[config.mk]
export PLATFORM = asap7
export DESIGN_NAME = multicycle_ctrl
export DESIGN_NICKNAME = d
export VERILOG_FILES = /design/src/rtl/multicycle_ctrl.sv
export SDC_FILE = /design/constraint.sdc
export NUM_CORES = 1
export LEC_CHECK = 0
export BUFFER_PORTS_ARGS = -buffer_cell BUFx3_ASAP7_75t_R
export CAP_MARGIN = 20
export CORE_AREA = 0.8 0.8 5.3 8.7
export CORNER = TC
export CTS_CLUSTER_SIZE = 16
export DETAILED_ROUTE_END_ITERATION = 8
export DIE_AREA = 0 0 6.1 9.5
export PLACE_DENSITY = 0.79
export SLEW_MARGIN = 20
export SYNTH_ARGS = -nofsm -noshare
export SYNTH_HDL_FRONTEND = slang
export SYNTH_SLANG_ARGS = --single-unit
[constraint.sdc]
# times in ps, capacitances in fF
create_clock -name clk -period 380 [get_ports clk]
set_clock_uncertainty 20 [all_clocks]
set_input_delay 38 -clock clk [delete_from_list [all_inputs] [get_ports clk]]
set_output_delay 38 -clock clk [all_outputs]
set_load 5 [all_outputs]
[src/rtl/multicycle_ctrl.sv]
// Control FSM for the multicycle MIPS datapath: per-instruction strobe sequencing
// with memory wait states, stall, JAL link write-back, illegal-command trap and retire pulse.
// Optional build macro MC_CTRL_OVF_TRAP_EN: arithmetic overflow on ADD/SUB/ADDI write-back traps.
//
// state  | meaning
// IF     | fetch, PC+4, waits MEM_WAIT cycles
// ID     | load A/B, precompute branch target
// EX_BR  | compare, conditional PC load
// EX_J   | jump (JAL also links PC into r31)
// EX_JR  | jump to register A
// EX_R   | register-register ALU op
// EX_I   | immediate ALU op / address calc
// MEM_LW | load read, waits MEM_WAIT cycles
// MEM_SW | store write, waits MEM_WAIT cycles
// WB_R   | write ALU result to rd
// WB_I   | write ALU result to rt
// WB_LW  | write MDR to rt
// TRAP   | halted, left only by reset
module multicycle_ctrl #(
  parameter int MEM_WAIT  = 0,
  parameter int CMD_WIDTH = 4
) (
  input  logic                 clk,
  input  logic                 reset,
  input  logic                 stall,
  input  logic                 zero,
  input  logic                 ovf,
  input  logic [CMD_WIDTH-1:0] cmd,
  output logic [2:0]           aluOp,
  output logic [1:0]           pcSrc,
  output logic                 aluSrcA,
  output logic [1:0]           aluSrcB,
  output logic                 memIn,
  output logic [1:0]           dst,
  output logic [1:0]           regIn,
  output logic                 pcWe,
  output logic                 irWe,
  output logic                 aWe,
  output logic                 bWe,
  output logic                 memWe,
  output logic                 regWe,
  output logic                 instrDone,
  output logic                 trap
);

  typedef enum logic [3:0] {
    S_IF, S_ID, S_EX_BR, S_EX_J, S_EX_JR, S_EX_R, S_EX_I,
    S_MEM_LW, S_MEM_SW, S_WB_R, S_WB_I, S_WB_LW, S_TRAP
  } state_t;

  localparam logic [CMD_WIDTH-1:0] C_LW   = CMD_WIDTH'(0);
  localparam logic [CMD_WIDTH-1:0] C_SW   = CMD_WIDTH'(1);
  localparam logic [CMD_WIDTH-1:0] C_J    = CMD_WIDTH'(2);
  localparam logic [CMD_WIDTH-1:0] C_JR   = CMD_WIDTH'(3);
  localparam logic [CMD_WIDTH-1:0] C_JAL  = CMD_WIDTH'(4);
  localparam logic [CMD_WIDTH-1:0] C_BEQ  = CMD_WIDTH'(5);
  localparam logic [CMD_WIDTH-1:0] C_BNE  = CMD_WIDTH'(6);
  localparam logic [CMD_WIDTH-1:0] C_XORI = CMD_WIDTH'(7);
  localparam logic [CMD_WIDTH-1:0] C_ADDI = CMD_WIDTH'(8);
  localparam logic [CMD_WIDTH-1:0] C_ADD  = CMD_WIDTH'(9);
  localparam logic [CMD_WIDTH-1:0] C_SUB  = CMD_WIDTH'(10);
  localparam logic [CMD_WIDTH-1:0] C_SLT  = CMD_WIDTH'(11);

  localparam logic [2:0] ALU_ADD = 3'd0;
  localparam logic [2:0] ALU_SUB = 3'd1;
  localparam logic [2:0] ALU_XOR = 3'd2;
  localparam logic [2:0] ALU_SLT = 3'd3;

  localparam logic [1:0] PC_ALU_RES = 2'd0;
  localparam logic [1:0] PC_ALU     = 2'd1;
  localparam logic [1:0] PC_J       = 2'd2;
  localparam logic [1:0] PC_A       = 2'd3;

  localparam logic [1:0] B_SXIS = 2'd0;
  localparam logic [1:0] B_SXI  = 2'd1;
  localparam logic [1:0] B_B    = 2'd2;
  localparam logic [1:0] B_FOUR = 2'd3;

  localparam logic [1:0] DST_RD = 2'd0;
  localparam logic [1:0] DST_RT = 2'd1;
  localparam logic [1:0] DST_RA = 2'd2;

  localparam logic [1:0] RIN_MDR = 2'd0;
  localparam logic [1:0] RIN_ALU = 2'd1;
  localparam logic [1:0] RIN_PC  = 2'd2;

  localparam logic [3:0] WAIT_INIT = 4'(MEM_WAIT);

  state_t               state_q, state_d, nxt;
  logic [3:0]           wait_q, wait_d;
  logic [CMD_WIDTH-1:0] cmd_q, cmd_d;
  logic                 trap_q, trap_d;
  logic                 en, mem_rdy, ovf_fault;

  assign en      = !reset && !stall;
  assign mem_rdy = (wait_q == 4'd0);
  assign trap    = trap_q;

`ifdef MC_CTRL_OVF_TRAP_EN
  assign ovf_fault = ovf && (((state_q == S_WB_R) && ((cmd_q == C_ADD) || (cmd_q == C_SUB))) ||
                             ((state_q == S_WB_I) && (cmd_q == C_ADDI)));
`else
  logic unused_ovf;
  assign unused_ovf = ovf;
  assign ovf_fault  = 1'b0;
`endif

  always_comb begin
    nxt       = state_q;
    aluOp     = ALU_ADD;
    pcSrc     = PC_ALU_RES;
    aluSrcA   = 1'b0;
    aluSrcB   = B_SXIS;
    memIn     = 1'b0;
    dst       = DST_RD;
    regIn     = RIN_MDR;
    pcWe      = 1'b0;
    irWe      = 1'b0;
    aWe       = 1'b0;
    bWe       = 1'b0;
    memWe     = 1'b0;
    regWe     = 1'b0;
    case (state_q)
      S_IF: begin
        aluSrcB = B_FOUR;
        pcSrc   = PC_ALU;
        if (mem_rdy) begin
          irWe = en;
          pcWe = en;
          nxt  = S_ID;
        end
      end
      S_ID: begin
        aWe = en;
        bWe = en;
        case (cmd)
          C_BEQ, C_BNE:                 nxt = S_EX_BR;
          C_J, C_JAL:                   nxt = S_EX_J;
          C_JR:                         nxt = S_EX_JR;
          C_ADD, C_SUB, C_SLT:          nxt = S_EX_R;
          C_XORI, C_ADDI, C_LW, C_SW:   nxt = S_EX_I;
          default:                      nxt = S_TRAP;
        endcase
      end
      S_EX_BR: begin
        aluSrcA = 1'b1;
        aluSrcB = B_B;
        aluOp   = ALU_SUB;
        pcWe    = en && ((cmd_q == C_BEQ) ? zero : !zero);
        nxt     = S_IF;
      end
      S_EX_J: begin
        pcSrc = PC_J;
        pcWe  = en;
        if (cmd_q == C_JAL) begin
          regWe = en;
          dst   = DST_RA;
          regIn = RIN_PC;
        end
        nxt = S_IF;
      end
      S_EX_JR: begin
        pcSrc = PC_A;
        pcWe  = en;
        nxt   = S_IF;
      end
      S_EX_R: begin
        aluSrcA = 1'b1;
        aluSrcB = B_B;
        aluOp   = (cmd_q == C_SUB) ? ALU_SUB : (cmd_q == C_SLT) ? ALU_SLT : ALU_ADD;
        nxt     = S_WB_R;
      end
      S_EX_I: begin
        aluSrcA = 1'b1;
        aluSrcB = B_SXI;
        aluOp   = (cmd_q == C_XORI) ? ALU_XOR : ALU_ADD;
        nxt     = (cmd_q == C_LW) ? S_MEM_LW : (cmd_q == C_SW) ? S_MEM_SW : S_WB_I;
      end
      S_MEM_LW: begin
        memIn = 1'b1;
        if (mem_rdy) nxt = S_WB_LW;
      end
      S_MEM_SW: begin
        memIn = 1'b1;
        if (mem_rdy) begin
          memWe = en;
          nxt   = S_IF;
        end
      end
      S_WB_R, S_WB_I: begin
        dst   = (state_q == S_WB_R) ? DST_RD : DST_RT;
        regIn = RIN_ALU;
        regWe = en && !ovf_fault;
        nxt   = ovf_fault ? S_TRAP : S_IF;
      end
      S_WB_LW: begin
        dst   = DST_RT;
        regIn = RIN_MDR;
        regWe = en;
        nxt   = S_IF;
      end
      S_TRAP:  nxt = S_TRAP;
      default: nxt = S_IF;
    endcase

    state_d   = stall ? state_q : nxt;
    // Retire marks the transition into IF, not the wait cycles spent inside it.
    instrDone = en && (state_q != S_IF) && (nxt == S_IF);

    wait_d = wait_q;
    if (state_d != state_q)
      wait_d = WAIT_INIT;
    else if (!stall && !mem_rdy &&
             ((state_q == S_IF) || (state_q == S_MEM_LW) || (state_q == S_MEM_SW)))
      wait_d = wait_q - 4'd1;

    cmd_d  = (state_q == S_ID) ? cmd : cmd_q;
    trap_d = trap_q || (state_d == S_TRAP);
  end

  always_ff @(posedge clk) begin
    if (reset) begin
      state_q <= S_IF;
      wait_q  <= WAIT_INIT;
      cmd_q   <= '0;
      trap_q  <= 1'b0;
    end else begin
      state_q <= state_d;
      wait_q  <= wait_d;
      cmd_q   <= cmd_d;
      trap_q  <= trap_d;
    end
  end

endmodule

==> run metrics, run 1 <==
status=complete, no violations; Mapped Cells=162; die area=57.95 sq um; Final Cycle Share=98.55%; Synth warnings=1; total number of vias=1682; Achievable Freq=2670 MHz; clk slew on worst S/H paths=24 ps; setup slack after layout=5.519 ps; NumNets Final=214; DP Worst Slack=36.17 ps; leading cell types in the layout, fill and taps excluded=BUFx3 (44), NOR2x1 (13), AND3x1 (12); Hold Path Class=primary input to flop; XOR/XNOR Fraction of Synth Area=2.657%; Top delay family on crit path=simple AND/OR/NAND/NOR gates; VDD IR max=0.001812 V; sequential area share after synthesis=20.93%; core area=35.09 sq um; Psw=0.05121 mW; Finish-stage setup viols=0; Max stage delay on crit path=83 ps; crit path max-delay cell type=DFFHQNx2; dpl hpwl=308.2 um; routed length per placed instance=1.592 um; crit-path max FO=7; post-synthesis compound-gate area fraction=28.66%; post-route ant nets=0; Synth Area per Inst=0.1118 sq um; CP Capture Type=output pin; die height=9.500 um; vias per cell=6.420; Final Power=0.1366 mW; largest family of logic cells by synthesized area=simple AND/OR/NAND/NOR gates; area grow syn2layout=32.21%; first-pass GRT wire length=631 um; RD Place Congestion=0.5375; Port Buffers=27; FF+latch count, synth=13; H-tree depth=1; Cell Area, Synth=18.11 sq um; Post-synth ARST share=0%; DRC viols=0; DR iter-0 viols=17; post-synthesis simple-gate area fraction=36.96%; Worst-Skew Late Latency=43 ps; Layout Cell Area excl Fill=23.94 sq um; Max clock buf depth=2; DP Area=21.51 sq um; CTS Buf Count=3; Sw Share=37.48%; Die X=6.100 um; pwr dens=5707 nW/um^2; Slew @ Worst Pin=52.10 ps; I/O pin count=30; pin count of the biggest net entering global routing=14; CP cell instances=NAND2x2, OR3x1, AO221x1, AND5x1, AND4x1, BUFx3; LEAKAGE=24.28 nW; leading cell type in the layout, fill and taps excluded=BUFx3; Root Buffer=BUFx2; Worst R2R Setup Slack=45 ps; adder-cell share of the synthesized area=0%; Max-slew headroom=83.72%; Pre-Repair DR Iteration Count=4; gr ovfl total=0; clock sink count=13; gr usage total=8.610%; Main synth FF type=DFFHQNx1; share of layout cells above drive strength 1=51.96%; Final Max Tran Viols=0; crit path buf inv count=1; combinational power share=47.2%; Tmin final=374.5 ps; post-synth cell types=31; crit path kind=flop to output pin; Worst Setup Start Kind=flop; CP arrival=316 ps; P_int=0.08539 mW; sequential share of power=35.0%; vias in the first global route=1521; # diodes=0; clock share of power=17.8%; syn_nets=171; Final Hold Fails=0; unrepaired setup endpoints after global routing=yes; TritonCTS clock tree=done; final wirelength=417 um; Core Rows=29; initial core utilization=51.60%; CP Data Required Time=322 ps; Max-Cap Viols=0
## power groups by stage
stage	combinational, mW	sequential (mW)	clock, mW
after floorplan	0.0469	0.0472	0
after global placement	0.0559	0.0491	0
after detailed placement	0.0563	0.0491	0
after CTS	0.0592	0.0471	0.0248
after global routing	0.0669	0.0479	0.0261
final	0.0645	0.0478	0.0243
## layer usage
metal	share of wire (%)	global-route usage [%]	vias to the layer above	routed length (um)
M7	0	0	-	0
M6	0	0	0	0
M5	3.8	2.509	0	16
M4	7.9	1.842	26	33
M3	58	20.99	110	241
M2	30	15.47	880	124
M1	-	-	666	-
## state kept, by name, indices dropped and copies added (netlist names)
name and flops:
cmd_q 4, state_q 4, trap 1, wait_q 4
## cell families after synthesis
logic type      after synthesis
buf+inv                      28
simple gates                 73
xor+xnor                      3
other cells                   1
compound gates               44
flops                        13
## synth_stat cells (5+ instances only)
cell type / n / area share, %
AO21x1: 6 / 2.9
NAND2x1: 11 / 5.3
OR3x1: 7 / 3.4
AND2x2: 10 / 4.8
OA21x2: 9 / 5.1
BUFx2: 9 / 3.6
OA211x2: 10 / 6.4
DFFHQNx1: 13 / 21
AND3x1: 14 / 6.8
AND4x1: 10 / 5.6
AOI21x1: 5 / 3.2
INVx1: 13 / 3.1
NOR2x1: 13 / 6.3
## final cells by class
type                       instances  area [sq um]
fill                             184         11.15
timing repair buffer              52         4.855
inverter                          14        0.6707
clock buffer                       4        0.2916
tie                                1       0.04374
multi-input combinational        120         12.54
sequential                        13         3.849
tap                               58         1.691
## per-stage QoR
step,hold WS (ps),util (%),instances,TNS [ps]
floorplan,15.41,-,162,0
global placement,37.46,61.28,240,0
detailed placement,37.91,61.28,240,0
CTS,2.837,63.94,251,0
global route,0.2829,68.22,262,-2.304
finish,2.468,68.22,262,0
## repair_timing
item,4_1_cts,5_1_grt
endpoints found under the setup margin,1,2
pin swaps,0,6
endpoints found under the hold margin,2,0
setup buffers,6,11
hold buffers,1,0
gates resized for setup,3,18
cloned,0,0
## path summary, 6_finish.rpt
kind               from    endpoint  cells after the start
min reg2reg        trap        trap                      2
max reg2reg  state_q[1]   wait_q[0]                      7
min               reset  state_q[0]                      3
max          state_q[1]   instrDone                      6
## worst min-delay path: cells and delay by family
kind,cells,cell delay [ps]
AND/OR/NAND/NOR,1,12
buffers and inverters,2,33
Power figures use the tool's default switching activity.
==> run 2, diff against run 1 <==
CORE_AREA = 0.8 0.8 5.2 8.6   (was 0.8 0.8 5.3 8.7)
CTS_BUF_LIST = BUFx4_ASAP7_75t_R BUFx8_ASAP7_75t_R   (was unset)
DIE_AREA = 0 0 6 9.4   (was 0 0 6.1 9.5)
PLACE_DENSITY = 0.81   (was 0.79)
==> run 2 against run 1 <==
The flow now finishes with violations (setup timing). Core utilization increased by 6.0 points. Die area fell by 2.7%. Combinational power rose by 3%. Via count grew 2.3%. Design area up 2.6%. First-iteration DRC count up 88%. Hold slack about the same. Routed wire length up 7.4%. Register-to-register slack better by 5 ps. Worst setup slack worse by 11 ps. Critical path depth increased by 2. Critical path type unchanged.
==> run metrics, run 2 (same netlist as run 1, synthesis figures left out) <==
HP Start=cmd[0]; die area=56.40 sq um; Final Max Tran Viols=0; first-pass GRT wire length=653 um; vias in the first global route=1554; Worst Setup Start Kind=flop; Worst R2R Setup Slack=49 ps; crit path kind=flop to output pin; clock sink count=13; violated checks=setup timing; dpl hpwl=321.4 um; Finish-stage setup viols=1; WHS=2.438 ps; Max stage delay on crit path=79 ps; VDD IR max=0.002192 V; RR Endpoint=wait_q[0]; DR iter-0 viols=32; gr ovfl total=0; WHS Path Cells=2; Final Non-Filler Cells=263; core area=33.07 sq um; Port Buffers=27; Slew @ Worst Pin=56.12 ps; DP Area=21.51 sq um; H-tree depth=1; total number of vias=1721; initial core utilization=54.76%; DRC viols=0; crit path max-delay cell type=DFFHQNx2; vias per cell=6.544; Critical R2R Launch=state_q[2]; post-route ant nets=0; LEAKAGE=25.38 nW; NumNets Final=217; worst hold endpoint=cmd_q[0]; gr usage total=9.104%; Crit. Startpoint=state_q[2]; Final Cycle Share=101.3%; Pre-Repair DR Iteration Count=4; # diodes=0; Worst-Skew Late Latency=50 ps; I/O pin count=30; CP cell instances=BUFx6f, NOR2x1, AND3x1, AO221x1, OR2x2, INVx2, AND4x1, BUFx3; utilization after layout=74.25%; Max clock buf depth=2; Layout Cell Area excl Fill=24.55 sq um; RD Place Congestion=0.5293; Die X=6 um; Final Power=0.1475 mW; Final Hold Fails=0; final wirelength=448 um; Top delay family on crit path=simple AND/OR/NAND/NOR gates; area grow syn2layout=35.59%; pin count of the biggest net entering global routing=15; status=finished, violations left; top flop regs=cmd_q: 4 flops, state_q: 4 flops, wait_q: 4 flops; CP Capture Type=output pin; Root Buffer=BUFx4; crit path buf inv count=3; unrepaired setup endpoints after global routing=yes; Hold Path Class=primary input to flop; leading cell type in the layout, fill and taps excluded=BUFx3; Max-Cap Viols=0; die height=9.400 um; dpl cells=238; CP Data Required Time=322 ps; setup slack after layout=-5.046 ps; TritonCTS clock tree=done; CP arrival=327 ps; routed length per placed instance=1.703 um; setup TNS=-5.046 ps; Achievable Freq=2597 MHz; leading cell types in the layout, fill and taps excluded=BUFx3 (44), AND3x1 (13), NOR2x1 (13); pwr dens=6006 nW/um^2; DP Worst Slack=31.39 ps; crit-path max FO=7; Tmin final=385.0 ps; clk slew on worst S/H paths=19 ps; share of layout cells above drive strength 1=51.69%; FF-to-FF path depth=8; Core Rows=28; CTS Buf Count=3; Max-slew headroom=82.46%
==> run 2: changes by cell type in the layout (fill, tap and decap cells not counted) <==
| cell | change |
|---|---|
| BUFx4 | +4 |
| AND3x1 | +1 |
| BUFx6f | +3 |
| NAND2x1 | +1 |
| AND5x1 | -1 |
| DFFHQNx2 | -1 |
| AND5x2 | +1 |
| AND2x2 | -2 |
| BUFx2 | -2 |
| DFFHQNx1 | +1 |
| AND3x2 | -1 |
| NAND2x2 | -1 |
| AND2x4 | +2 |
| BUFx4f | -2 |
==> run 2: area by class of cell <==
cell class,count,area [sq um]
flip-flops and latches,13,3.835
fillers,167,8.515
multi-input cells,120,12.76
clock buffers,4,0.4082
well taps,56,1.633
tie cells,1,0.04374
repair buffers,55,5.205
inverters,14,0.6707
==> run 2: how the worst max path moves through the flow <==
| stage | end | slack (ps) | cells after the start |
|---|---|---|---|
| 6_report | instrDone | -5 | 8 |
| 5_1_grt | instrDone | -11 | 8 |
| 4_1_cts | instrDone | -5 | 8 |
| 3_5_place_dp | instrDone | 31 | 8 |
| 3_3_place_gp | instrDone | 36 | 8 |
| 2_1_floorplan | regWe | 40 | 6 |
==> run 2: worst reg2reg max path: cells and delay by family, from the launching register on <==
family          cells  stage delay [ps]
simple gates        3               91
flops               1               79
compound gates      3               79
buf+inv             2               52
==> run 2: repair_timing <==
| item | 4_1_cts | 5_1_grt |
|---|---|---|
| hold buffers | 2 | 1 |
| setup buffers | 8 | 10 |
| hold endpoints to repair | 2 | 1 |
| cloned | 0 | 0 |
| gates resized for setup | 3 | 20 |
| setup endpoints to repair | 1 | 3 |
| pin swaps | 2 | 7 |
==> run 2: per-layer routing <==
metal,GRT usage (%),up-vias,part of all wire (%),wire length [um]
M1,-,672,-,-
M2,15.24,907,29,128
M3,22.84,115,60,268
M4,1.866,27,7.1,32
M5,2.943,0,4.0,18
M6,0,0,0,0
M7,0,-,0,0
==> run 2: power breakdown <==
part / leakage [nW] / internal (mW) / switching [mW]
Sequential: 3.05 / 0.0439 / 0.00363
Clock: 0.477 / 0.0189 / 0.0146
Combinational: 21.9 / 0.0319 / 0.0345
Total: 25.4 / 0.0947 / 0.0528
==> run 3, diff against run 2 <==
RECOVER_POWER = 25   (was unset)
==> run 3 against run 2 <==
The flow still finishes with violations (setup timing). Final cell count is the same. Critical endpoint unchanged. Core utilization shrank 0.088 points. Routed wire length decreased by 0.22%. Combinational power hardly changed. Global-route usage unchanged. Critical path type unchanged. Sequential power hardly changed. Largest cell class unchanged. Register-to-register slack hardly changed.
==> run metrics, run 3 (same netlist as run 1, synthesis figures left out) <==
core area=33.07 sq um; crit path max-delay cell type=DFFHQNx2; utilization after layout=74.16%; post-route ant nets=0; pwr dens=6004 nW/um^2; Critical R2R Launch=state_q[2]; Pre-Repair DR Iteration Count=4; share of layout cells above drive strength 1=51.69%; setup TNS=-5.046 ps; vias per cell=6.548; total number of vias=1722; Final Max Tran Viols=0; violated checks=setup timing; first-pass GRT wire length=653 um; crit-path max FO=7; gr ovfl total=0; Worst-Skew Late Latency=50 ps; pin count of the biggest net entering global routing=15; Slew @ Worst Pin=56.12 ps; routing usage on M2=15.24%; Max stage delay on crit path=79 ps; Root Buffer=BUFx4; LEAKAGE=25.27 nW; Core Rows=28; DP Area=21.51 sq um; vias in the first global route=1554; gr usage total=9.104%; Finish-stage setup viols=1; worst hold endpoint=cmd_q[0]; DRC viols=0; crit path buf inv count=3; HP Start=cmd[0]; NumNets Final=217; initial core utilization=54.76%; Worst Setup Start Kind=flop; Crit. Startpoint=state_q[2]; routed length per placed instance=1.700 um; GR Layer Usage M3=22.84%; Top delay family on crit path=simple AND/OR/NAND/NOR gates; Layout Cell Area excl Fill=24.52 sq um; RD Place Congestion=0.5293; # diodes=0; CP Capture Type=output pin; Max clock buf depth=2; leading cell type in the layout, fill and taps excluded=BUFx3; top flop regs=cmd_q: 4 flops, state_q: 4 flops, wait_q: 4 flops; clock sink count=13; unrepaired setup endpoints after global routing=yes; FF-to-FF path depth=8; M4 usage=1.866%; RR Endpoint=wait_q[0]; H-tree depth=1; crit path kind=flop to output pin; area grow syn2layout=35.43%; DP Worst Slack=31.39 ps; Tmin final=385.0 ps; VDD IR max=0.002191 V; Die X=6 um; Max-slew headroom=82.46%; WHS Path Cells=2; dpl cells=238; clk slew on worst S/H paths=19 ps; status=finished, violations left; Port Buffers=27; setup slack after layout=-5.046 ps; Max-Cap Viols=0; Hold Path Class=primary input to flop; TritonCTS clock tree=done; die height=9.400 um; CTS Buf Count=3; leading cell types in the layout, fill and taps excluded=BUFx3 (42), AND3x1 (13), NOR2x1 (13); busiest grt layer=M3; CP Data Required Time=322 ps; Worst R2R Setup Slack=49 ps; I/O pin count=30; Final Hold Fails=0; final wirelength=447 um; CP cell instances=BUFx6f, NOR2x1, AND3x1, AO221x1, OR2x2, INVx2, AND4x1, BUFx3; Final Non-Filler Cells=263; Achievable Freq=2597 MHz; dpl hpwl=321.4 um; die area=56.40 sq um; DR iter-0 viols=32; Final Cycle Share=101.3%; CP arrival=327 ps
## run 3: how the worst max path moves through the flow
stage                 to  slack [ps]  depth (start not counted)
2_1_floorplan      regWe          40                          6
3_3_place_gp   instrDone          36                          8
3_5_place_dp   instrDone          31                          8
4_1_cts        instrDone          -5                          8
5_1_grt        instrDone         -11                          8
6_report       instrDone          -5                          8
## run 3: report_power, final
group / leakage, nW / internal (mW) / switching (mW)
clock network: 0.477 / 0.0189 / 0.0146
registers: 3.05 / 0.0439 / 0.00363
logic: 21.7 / 0.0317 / 0.0345
total: 25.3 / 0.0945 / 0.0527
## run 3: layout make-up
class,instances,area (sq um)
tap,56,1.633
timing repair buffer,55,5.176
clock buffer,4,0.4082
inverter,14,0.6707
multi-input combinational,120,12.76
tie,1,0.04374
sequential,13,3.835
fill,169,8.544
## run 3: worst register-to-register path, stage delays in order, from the launching register on
cell and delay, ps:
DFFHQNx2 79, BUFx6f 31, NOR2x1 16, AND3x1 27
AO221x1 36, BUFx3 21, OAI21x1 10, AND5x1 49
OA211x2 32
## run 3: stage by stage
step / hold slack [ps] / total power, mW
detailed placement: 38.26 / 0.1060
global route: 1.536 / 0.1512
global placement: 37.71 / 0.1054
floorplan: 15.41 / 0.09414
CTS: 0.1507 / 0.1410
finish: 2.506 / 0.1472
## run 3: repair_timing
action                                  CTS  global route
endpoints found under the setup margin    1             3
setup buffers                             8            10
resized for setup                         3            20
hold buffers                              2             1
endpoints found under the hold margin     2             1
pin swaps                                 2             7
## run 3: metal layers
metal	wire length (um)	share of wire, %	vias up
M1	-	-	672
M2	128	29	908
M3	268	60	115
M4	32	7.2	27
M5	18	4.0	0
M6	0	0	0
M7	0	0	-
